===== src/rtl/fpadd_share_arbiter.sv =====
`default_nettype none
// ============================================================================
// fpadd_share_arbiter : round-robin sharing of one multi-cycle FP adder among
//                       NUM_REQ requesters, with a watchdog on the done pulse.
// Revision 1.0
// ============================================================================
module fpadd_share_arbiter #(
  parameter int NUM_REQ = 4,
  parameter int DATA_W  = 32,
  parameter int TIMEOUT = 64
) (
  input  logic                      clk,
  input  logic                      reset,
  input  logic                      clk_en,
  input  logic [NUM_REQ-1:0]        req_valid,
  input  logic [NUM_REQ*DATA_W-1:0] req_dataa,
  input  logic [NUM_REQ*DATA_W-1:0] req_datab,
  output logic [NUM_REQ-1:0]        resp_done,
  output logic [DATA_W-1:0]         resp_result,
  output logic                      resp_timeout,
  output logic                      busy,
  output logic                      fpu_start,
  output logic [DATA_W-1:0]         fpu_dataa,
  output logic [DATA_W-1:0]         fpu_datab,
  input  logic                      fpu_done,
  input  logic [DATA_W-1:0]         fpu_result
);

  localparam int GW = (NUM_REQ > 1) ? $clog2(NUM_REQ) : 1;
  localparam int CW = (TIMEOUT > 1) ? $clog2(TIMEOUT) : 1;

  localparam logic [GW-1:0]     c_last_init = GW'(NUM_REQ - 1);
  localparam logic [CW-1:0]     c_cnt_last  = CW'(TIMEOUT - 1);
  localparam logic [DATA_W-1:0] c_qnan      = DATA_W'(32'h7FC00000);

  typedef enum logic [1:0] {
    S_IDLE  = 2'd0,
    S_ISSUE = 2'd1,
    S_WAIT  = 2'd2,
    S_RESP  = 2'd3
  } state_t;

  state_t              r_state;
  state_t              w_state_nxt;
  logic [GW-1:0]       r_grant;
  logic [GW-1:0]       r_last;
  logic [CW-1:0]       r_cnt;
  logic                r_timeout;
  logic [DATA_W-1:0]   r_dataa;
  logic [DATA_W-1:0]   r_datab;
  logic [DATA_W-1:0]   r_result;

  logic [GW-1:0]       w_grant;
  logic [GW-1:0]       w_cand;
  logic                w_any_req;
  logic                w_cnt_expired;
  logic [DATA_W-1:0]   w_opa;
  logic [DATA_W-1:0]   w_opb;

  assign w_any_req     = |req_valid;
  assign w_cnt_expired = (r_cnt == c_cnt_last);

  // Scanning from the farthest candidate down to the nearest lets the nearest
  // valid requester after r_last overwrite the others.
  always_comb begin
    w_grant = r_last;
    w_cand  = '0;
    for (int k = NUM_REQ; k >= 1; k--) begin
      w_cand = GW'((int'(r_last) + k) % NUM_REQ);
      if (req_valid[w_cand]) begin
        w_grant = w_cand;
      end
    end
  end

  assign w_opa = req_dataa[int'(w_grant)*DATA_W +: DATA_W];
  assign w_opb = req_datab[int'(w_grant)*DATA_W +: DATA_W];

  always_ff @(posedge clk or posedge reset) begin
    if (reset) begin
      r_state <= S_IDLE;
    end else begin
      r_state <= w_state_nxt;
    end
  end

  always_comb begin
    w_state_nxt = r_state;
    if (clk_en) begin
      case (r_state)
        S_IDLE:  if (w_any_req) w_state_nxt = S_ISSUE;
        S_ISSUE: w_state_nxt = S_WAIT;
        S_WAIT:  if (fpu_done || w_cnt_expired) w_state_nxt = S_RESP;
        S_RESP:  w_state_nxt = S_IDLE;
        default: w_state_nxt = S_IDLE;
      endcase
    end
  end

  always_ff @(posedge clk or posedge reset) begin
    if (reset) begin
      r_grant   <= '0;
      r_last    <= c_last_init;
      r_cnt     <= '0;
      r_timeout <= 1'b0;
      r_dataa   <= '0;
      r_datab   <= '0;
      r_result  <= '0;
    end else if (clk_en) begin
      case (r_state)
        S_IDLE: begin
          if (w_any_req) begin
            r_grant <= w_grant;
            r_dataa <= w_opa;
            r_datab <= w_opb;
          end
        end
        S_ISSUE: begin
          r_cnt     <= '0;
          r_timeout <= 1'b0;
        end
        S_WAIT: begin
          // A done arriving on the expiry cycle still delivers the real sum.
          if (fpu_done) begin
            r_result  <= fpu_result;
            r_timeout <= 1'b0;
          end else if (w_cnt_expired) begin
            r_result  <= c_qnan;
            r_timeout <= 1'b1;
          end else begin
            r_cnt <= r_cnt + 1'b1;
          end
        end
        S_RESP: begin
          r_last <= r_grant;
        end
        default: begin
          r_cnt <= '0;
        end
      endcase
    end
  end

  always_comb begin
    resp_done = '0;
    if (clk_en && (r_state == S_RESP)) begin
      resp_done[r_grant] = 1'b1;
    end
  end

  assign resp_timeout = clk_en && (r_state == S_RESP) && r_timeout;
  assign resp_result  = r_result;
  assign busy         = (r_state != S_IDLE);
  assign fpu_start    = clk_en && (r_state == S_ISSUE);
  assign fpu_dataa    = r_dataa;
  assign fpu_datab    = r_datab;

endmodule
`default_nettype wire

===== config.mk =====
export PLATFORM = ihp-sg13g2
export DESIGN_NAME = fpadd_share_arbiter
export DESIGN_NICKNAME = d
export VERILOG_FILES = /design/src/rtl/fpadd_share_arbiter.sv
export SDC_FILE = /design/constraint.sdc
export NUM_CORES = 1
export LEC_CHECK = 0
export ABC_AREA = 0
export BUFFER_PORTS_ARGS = -buffer_cell sg13g2_buf_2
export CORE_MARGIN = 18
export CORE_UTILIZATION = 57
export CTS_BUF_LIST = sg13g2_buf_8
export CTS_CLUSTER_SIZE = 7
export DETAILED_ROUTE_END_ITERATION = 6
export PLACE_DENSITY = 0.9
export REMOVE_ABC_BUFFERS = 1
export SLEW_MARGIN = 5
export SYNTH_ARGS = -nofsm -noshare
export SYNTH_HDL_FRONTEND = slang
export SYNTH_SLANG_ARGS = --single-unit

===== constraint.sdc =====
create_clock -name clk -period 6.3 [get_ports clk]
set_input_delay 0.315 -clock clk [delete_from_list [all_inputs] [get_ports clk]]
set_output_delay 0.315 -clock clk [all_outputs]
set_load 0.02 [all_outputs]

After elaboration in Yosys (flattened, before gate mapping). Index checks and enable logic that the tools add are counted.

Muxes and demuxes: 26. Order comparisons: 6. Reduce and logical (&&, ||, !) cells: 16. Shift operators: 2. Eq/ne operators: 9. Add/sub/neg operators: 5.

Operator list (count): $shiftx 128x8->32 (2); $mux 32 (2); $lt 2x3->1 const B (5); $mux 2 (6); $mux 6 (2); $pmux 6 s2 (1); $reduce_and 3->1 (4); $bmux 1 s2 (4); $ne 2x2->1 const B (4); $pmux 2 s4 (1); $mux 1 (7); $add 6x1->6 const B (1); $eq 6x6->1 const B (1); $reduce_bool 2->1 (3); $add 2x1->2 const B (2); $add 2x2->2 const B (2); $eq 2x2->1 const B (2); $logic_and 1x1->1 (4); $mux 4 (1); $reduce_and 4->1 (1); $reduce_or 4->1 (1); $ne 3x3->1 const B (1); $demux 1 s2 (1); $eq 2x1->1 const B (1); 5 further kinds (5).

Logic and storage cells: 72. Bits of input ports: 296. Flip-flop bits (word level): 109. Output and inout bits: 103.

Depth between registers and ports, before layout. Gate-level depths: netlist (run 1).

Depth in word-level cells: 8. Mapped depth: 9. Mapped depth without buffers: 5.

Worst setup path after synthesis (run 1). OpenSTA, ideal clock, no wires.

Path type: input to register. From: input port req_valid[0]. To: register r_dataa[1] (netlist: fpu_dataa[1]). Setup slack: 4.979 ns. Cell stages on the path: 9. Library setup time: 0.132 ns. Buffers on the path: 4. Required time: 6.168 ns. Arrival: 1.189 ns. Path through: buf_1 > or4_1 > and3_1 > buf_2 > and3_1 > buf_4 > buf_2 > o21ai_1 > nand4_1.

Word-level cells in the longest chain between the ends: 7. Elaborated cells between the ends (all ways): 15. Those cells by class: 1 x shift; 12 x mux; 2 x reduce/logical.

Ends and longest elaborated chain: from (decl) (line 15) `input logic [NUM_REQ-1:0] req_valid,`; $bmux 1 s2 (line 70) `if (req_valid[w_cand]) begin`; $mux 1 (not written as such) (line 70); $mux 2 (4 in series) (line 70); $shiftx 128x8->32 (line 76) `assign w_opa = req_dataa[int'(w_grant)*DATA_W +: DATA_W];`; to (signal assigned) (line 114) `r_dataa <= w_opa;`; to (decl) (line 49) `logic [DATA_W-1:0] r_dataa;`.

Several ways; a longest one is shown, not always the timed one. The select of a mux whose other input is x is not followed. A chain may end at the register's enable or synchronous reset.

Final worst setup path (run 1).
From: input port req_valid[0]. To: register r_dataa[6] (netlist: fpu_dataa[6]).

The elaborated chain is that of the path after synthesis.

==> results of run 1 <==
## per-layer routing
metal   global-route usage (%)  wire length [um]
Metal2                    37.7             23700
Metal3                    25.6             23800
Metal4                   0.805              3410
Metal5                       0                33
## worst register-to-register path: stages, from the launching register on
cell and delay [ps]:
dfrbpq_1 230, buf_1 190, nand2_1 80, a22oi_1 290, buf_1 210, nand2_1 180, buf_1 190, buf_1 190
buf_1 190, nand4_1 90, nand4_1 120
## power by group through the flow
stage	sequential, uW	clock [uW]	combinational, uW
4_1_cts	1480	371	1490
5_1_grt	1500	398	1640
6_report	1480	368	1510
3_5_place_dp	1480	0	1480
2_1_floorplan	1640	0	668
3_3_place_gp	1480	0	1440
## metrics by stage
step / util [%] / worst slack (ps)
after floorplan: - / 1930
after global placement: 71.7 / 4060
after detailed placement: 71.7 / 3940
after CTS: 73.2 / 4200
after global routing: 73.2 / 4040
final: 73.2 / 4090
## layout make-up
cell class	count	area, um2
sequential	109	5340
clock buffer	17	401
timing repair buffer	604	5110
multi-input combinational	1004	9190
fill	1338	7520
clock inverter	3	16.3
inverter	83	452
## logic make-up (layout without fill, tap and decap cells)
logic type / after synthesis / after routing / synth area share, %
xor+xnor: 1 / 1 / 0.0890
flops: 109 / 109 / 32.7
compound gates: 179 / 179 / 10.1
mux: 2 / 2 / 0.223
buf+inv: 232 / 707 / 10.9
simple gates: 822 / 822 / 46.0
## cells in the mapped netlist
cell type / instances
and4_1: 1
nor2b_1: 66
nand2_1: 218
a21o_1: 1
buf_8: 2
buf_2: 54
or2_1: 104
buf_4: 16
and3_1: 3
dfrbpq_1: 109
nor2b_2: 1
inv_1: 83
nor3_1: 80
a21oi_1: 12
nor2_1: 7
nor3_2: 1
nand3_1: 135
a221oi_1: 1
nand2b_1: 4
buf_1: 77
and2_1: 3
nand3b_1: 4
a21oi_2: 1
or3_1: 25
nand4_1: 169
or4_1: 1
a22oi_1: 2
o21ai_1: 162
xnor2_1: 1
mux2_1: 2
## how the worst max path moves through the flow
stage,start,end,slack (ps),cells past startpoint
after global routing,req_valid[0],fpu_datab[16],4040,12
final,req_valid[0],fpu_dataa[6],4090,12
after CTS,req_valid[0],fpu_dataa[6],4200,12
after detailed placement,req_valid[0],fpu_dataa[6],3940,12
after global placement,req_valid[0],fpu_dataa[5],4060,12
after floorplan,r_last[0],fpu_dataa[11],1930,5
## state kept, by name, indices dropped and copies added (netlist names)
signal	count
fpu_dataa	32
fpu_datab	32
resp_result	32
r_cnt	6
r_grant	2
r_last	2
r_state	2
r_timeout	1
==> run_results.csv, run 1 <==
group,metric,value,unit
cts,cts_buffers,17,
pwr,pwr-share-seq,44.0,%
synthesis,avgSynthCellArea,12.1,um2
pwr,power_density,164,nW/um2
floorplanning,fp.dieH,205,um
global_routing,grtUsageTotal,15.7,%
placement,dp_hpwl,43100,um
sta,max_freq,453,MHz
worst_setup_path,r2r_end,"fpu_dataa[6]",
floorplanning,n_tap_cell,0,
worst_setup_path,cp_slowest_stage_delay,230,ps
sta,fin_tns_setup,0,ps
route,drt_wl_total,50900,um
run,drv_cap,0,
sta,tightest_slew,340,ps
route,ant_nets,0,
cts,clkSlewWorstSetupHoldPaths,30,ps
sta,layout_min_cycle_time,2210,ps
synthesis,synth_top_cell_by_area,"dfrbpq_1",
worst_setup_path,worst-r2r-setup-slack,4210,ps
cts,clock_sink_count,109,
sta,skew,4.71,ps
cts,cts-hold-fix-buffers,0,
cts,cts_tree,"built",
synthesis,synth_area_leaders,"dfrbpq_1 33%, nand4_1 11%, nand2_1 9.7%, o21ai_1 9.0%, nand3_1 7.5%",
synthesis,synth_seq_area_share,32.7,%
worst_setup_path,arrival,2320,ps
layout,final_area,20500,um2
min_path,hold_end,"resp_result[4]",
layout,nets,2115,
sta,finalSetupViolCount,0,
route,drc_errors,0,
floorplanning,initial_core_util,58.2,%
worst_setup_path,critPathCaptureType,"flop",
pwr,p_int,2100,uW
sta,holdWs,259,ps
floorplanning,dieWidth,205,um
route,drt_first_iter_violations,1065,
worst_setup_path,worst_r2r_path_depth,10,
min_path,hold_start,"fpu_result[4]",
synthesis,ys_types,30,
pwr,power_switching,1260,uW
layout,layout-drive-gt1-share,23.0,%
worst_setup_path,startpoint_type,"primary input",
cts,clockRootBuffer,"buf_8",
outcome,violations,"max-fanout violations",
cts,htreeDepth,4,
min_path,hold_path_class,"primary input to flop",
global_routing,grt_overflow,0,
synthesis,synth_top_area_share,32.7,%
placement,io_buffers,398,
min_path,worst_hold_path.num_cells,3,
global_routing,grt_pass1_vias,11182,
floorplanning,rows,44,
cts,postCtsSetupBuffers,0,
layout,layout_commonest_cell,"buf_2",
worst_setup_path,crit_path_frequent_cell,"buf_1",
pwr,p_comb_share,45.0,%
cts,clockBufferDepth,2,
placement,routabilityCongestion,0.638,
worst_setup_path,slowest_stage,"buf_1",
outcome,status,"finished with violations",
worst_setup_path,crit_required,6410,ps
global_routing,grt_antenna_before_repair,0,
layout,diodes,0,
sta,rsz0062_at_grt,"false",
sta,finalMaxSlewViolations,0,
worst_setup_path,crit_chain,"buf_2 > buf_1 > buf_1 > nor2b_1 > a22oi_1 > buf_1 > nand2_1 > buf_1 > buf_1 > buf_1 > nand4_1 > nand4_1",
sta,finalHoldViolCount,0,
floorplanning,dieArea,42100,um2
worst_setup_path,worst-path-buf-inv,7,
synthesis,yosys_register_bits,109,
global_routing,grt_max_degree,17,
pwr,p_leak,0.603,uW
pwr,p_total,3360,uW
route,drt_pre_antenna_iters,5,
route,vias_per_cell,6.33,
synthesis,synth_area,16300,um2
sta,fin_crit_sh,35.0,%
layout,finalNonFillerCells,1820,
layout,layout_common_cells,"398 x buf_2, 218 x nand2_1, 206 x buf_1, 169 x nand4_1, 162 x o21ai_1",
floorplanning,placeableCoreArea,28000,um2
synthesis,yosysWarnings,1,
pwr,sw_frac_of_total,37.5,%
sta,drv_fanout,1,
worst_setup_path,r2r_start,"r_last[0]",
route,vias,11522,
pwr,peakVddDrop,4.83,mV
placement,dp.cells,1800,
worst_setup_path,critical_path.top_delay_family,"buffers and inverters",
sta,slew_headroom,86.5,%
placement,placed_area,20100,um2
worst_setup_path,path_class,"primary input to flop",
worst_setup_path,crit_fanout,8,
floorplanning,ios,399,
pwr,pwr-share-clk,11.0,%
layout,area_delta_synth_final,25.7,%
route,route.detailed.wl_per_inst,28.0,um
synthesis,synthCells,1345,
cts,cts_resized,0,
global_routing,grt_pass1_wl,76500,um
cts,clock_latency,240,ps
Note: power is estimated with default switching activity, not from simulation.
==> inputs of run 2 (changes only) <==
--- a/config.mk
+++ b/config.mk
@@ -5,14 +5,14 @@
 export SDC_FILE = /design/constraint.sdc
 export NUM_CORES = 1
 export LEC_CHECK = 0
-export ABC_AREA = 0
+export ABC_AREA = 1
 export BUFFER_PORTS_ARGS = -buffer_cell sg13g2_buf_2
 export CORE_MARGIN = 18
-export CORE_UTILIZATION = 57
+export CORE_UTILIZATION = 50
 export CTS_BUF_LIST = sg13g2_buf_8
 export CTS_CLUSTER_SIZE = 7
 export DETAILED_ROUTE_END_ITERATION = 6
-export PLACE_DENSITY = 0.9
+export PLACE_DENSITY = 0.83
 export REMOVE_ABC_BUFFERS = 1
 export SLEW_MARGIN = 5
 export SYNTH_ARGS = -nofsm -noshare
==> constraint.sdc (replaced) <==
create_clock -name clk -period 2.17 [get_ports clk]
set_input_delay 0.1085 -clock clk [delete_from_list [all_inputs] [get_ports clk]]
set_output_delay 0.1085 -clock clk [all_outputs]
set_load 0.02 [all_outputs]
==> run 2 against run 1 <==
Net effect: the flow still finishes with violations (max-fanout violations); non-clock buffer count fell by 76; die area down 2.1%; via count fell by 27%; critical endpoint is now fpu_dataa[13]; setup slack lost 3800 ps; flip-flop and latch count unchanged; critical path depth down 1; highest routed layer is now Metal4; synthesized cell count is 21% lower.
==> run_results.csv, run 2 <==
group,metric,value,unit
outcome,status,"finished with violations",
outcome,violations,"max-fanout violations",
placement,placed_area,17400,um2
worst_setup_path,startpoint_type,"flop",
route,vias,8414,
placement,dp.cells,1511,
floorplanning,ios,399,
worst_setup_path,critPathCaptureType,"flop",
worst_setup_path,worst-r2r-setup-slack,270,ps
cts,clockRootBuffer,"buf_8",
sta,finalMaxSlewViolations,0,
synthesis,avgSynthCellArea,13.2,um2
layout,final_area,17800,um2
synthesis,synth_xor_xnor_area_share,0.208,%
synthesis,ys_types,26,
sta,fin_crit_sh,87.4,%
route,drt_pre_antenna_iters,4,
worst_setup_path,crit_fanout,8,
global_routing,grt_pass1_vias,8419,
min_path,hold_start,"fpu_result[2]",
global_routing,grtUsageTotal,12.2,%
route,route.detailed.wl_per_inst,25.2,um
worst_setup_path,crit_chain,"xnor2_1 > a21oi_1 > nor2_1 > o21ai_1 > nand2_2 > inv_4 > nor2_1 > buf_1 > nor2b_1 > o21ai_1 > nand3_1",
worst_setup_path,path_class,"flop to flop",
sta,finalHoldViolCount,0,
floorplanning,placeableCoreArea,27100,um2
worst_setup_path,cp_slowest_stage_delay,330,ps
synthesis,synth_mux_area_share,0,%
cts,clock_sink_count,109,
min_path,worst_hold_path.num_cells,3,
route,wl_metal2,19900,um
layout,finalNonFillerCells,1531,
cts,cts_buffers,17,
layout,diodes,0,
worst_setup_path,crit_required,2280,ps
synthesis,synth_seq_area_share,38.3,%
layout,n_fill_cell,1478,
sta,layout_min_cycle_time,1900,ps
global_routing,grt_overflow,0,
floorplanning,rows,43,
run,drv_cap,0,
floorplanning,dieArea,41200,um2
floorplanning,dieWidth,203,um
synthesis,synth_compound_area_share,4.01,%
sta,fin_tns_setup,0,ps
synthesis,synthFlopType,"dfrbpq_1",
floorplanning,fp.dieH,203,um
sta,rsz0062_at_grt,"false",
sta,slew_headroom,83.4,%
placement,dp_hpwl,33000,um
cts,clock_latency,230,ps
global_routing,grt_antenna_before_repair,0,
global_routing,grt_pass1_wl,57600,um
synthesis,synth_comb_area_leader,"simple AND/OR/NAND/NOR gates",
synthesis,synth_top_area_share,38.3,%
floorplanning,initial_core_util,51.5,%
sta,tightest_slew,416,ps
worst_setup_path,r2r_end,"fpu_dataa[13]",
cts,cts_tree,"built",
sta,max_freq,527,MHz
cts,htreeDepth,4,
layout,layout-drive-gt1-share,33.1,%
route,drt_wl_total,38600,um
route,highest_layer,"Metal4",
worst_setup_path,r2r_start,"r_last[0]",
synthesis,yosys_register_bits,109,
route,wl_metal4,1530,um
cts,clkSlewWorstSetupHoldPaths,30,ps
sta,drv_fanout,1,
layout,nets,1826,
synthesis,yosys.area_share.simple,43.9,%
floorplanning,n_tap_cell,0,
route,ant_nets,0,
route,wl_metal3,17300,um
worst_setup_path,worst_r2r_path_depth,11,
synthesis,synth_most_common_cell,"nand3_1",
placement,routabilityCongestion,0.614,
synthesis,yosys-top-cells-count,"252 x nand3_1, 196 x nand2_1, 129 x inv_1",
sta,finalSetupViolCount,0,
worst_setup_path,arrival,2010,ps
global_routing,grt_max_degree,17,
worst_setup_path,critical_path.top_delay_family,"simple AND/OR/NAND/NOR gates",
synthesis,yosysWarnings,1,
route,vias_per_cell,5.50,
layout,layout_commonest_cell,"buf_2",
layout,layout_common_cells,"408 x buf_2, 252 x nand3_1, 196 x nand2_1, 132 x inv_1, 118 x buf_1",
synthesis,synth_area,13900,um2
placement,io_buffers,398,
worst_setup_path,slowest_stage,"nor2_1",
min_path,hold_path_class,"primary input to flop",
worst_setup_path,worst-path-buf-inv,2,
sta,skew,2.43,ps
min_path,hold_end,"resp_result[2]",
layout,area_delta_synth_final,27.6,%
synthesis,synth_area_leaders,"dfrbpq_1 38%, nand3_1 16%, nand2_1 10%, nand2b_1 7.5%, nand2b_2 6.2%",
route,drc_errors,0,
synthesis,synth_top_cell_by_area,"dfrbpq_1",
route,drt_first_iter_violations,505,
cts,clockBufferDepth,2,
synthesis,synthCells,1059,
-- run 2: changes by cell type after synthesis, moves of 18 or more --
cell	delta
nand2b_2	+60
or2_1	-104
nand2b_1	+111
nor3_1	-75
buf_1	-54
nand3_1	+117
nor2b_1	-60
nand4_1	-169
o21ai_1	-110
buf_2	-28
inv_1	+46
nand2_1	-22
nor2_1	+18
or3_1	-25
-- run 2: per-layer routing --
| metal | GRT usage (%) | vias to the layer above |
|---|---|---|
| Metal1 | - | 4371 |
| Metal2 | 30.6 | 3798 |
| Metal3 | 19.1 | 245 |
| Metal4 | 0.516 | 0 |
| Metal5 | 0 | - |
-- run 2: worst max path at each step --
| stage | startpoint | end | slack, ps | depth (start not counted) |
|---|---|---|---|---|
| global placement | r_last[0] | fpu_datab[8] | 350 | 15 |
| global route | r_last[0] | fpu_datab[8] | 70 | 13 |
| finish | r_last[0] | fpu_dataa[13] | 270 | 11 |
| detailed placement | r_last[0] | fpu_datab[24] | 230 | 13 |
| floorplan | r_last[0] | fpu_dataa[13] | -2290 | 8 |
| CTS | r_last[0] | fpu_datab[24] | 230 | 14 |
-- run 2: stage by stage --
stage | setup WS, ps | hold WS [ps] | util (%)
after floorplan | -2290 | 182 | -
after global placement | 346 | 280 | 64.2
after detailed placement | 234 | 284 | 64.2
after CTS | 230 | 20.6 | 65.7
after global routing | 69.1 | 15.6 | 65.7
final | 273 | 42.8 | 65.7
-- run 2: cells by family (layout without fill, tap and decap cells) --
group                     Yosys count  count (layout)
AOI/OAI and AO/OA                  61              61
xor gates and xnor gates            2               2
buffers and inverters             208             680
DFF                               109             109
and+or+nand+nor                   679             679
-- run 2: layout make-up --
class                           count  area (um2)  share of cell area [%]
Multi-Input combinational cell    742        6710                    37.7
Sequential cell                   109        5340                    30.0
Timing Repair Buffer              528        4590                    25.8
Inverter                          132         742                    4.17
Clock buffer                       17         401                    2.25
Clock inverter                      3        16.3                  0.0918
-- run 2: worst min-delay path: stages --
cell and delay (ps):
buf_2 60, nand3_1 40, o21ai_1 40
-- run 2: what timing repair did --
item,in CTS,in global routing
hold buffers,0,0
resized for setup,0,1
endpoints found under the setup margin,0,2
setup buffers,0,0
Power of run 2 is not shown: default switching activity piles up to over one toggle a cycle in this logic, so the estimate is an artifact.
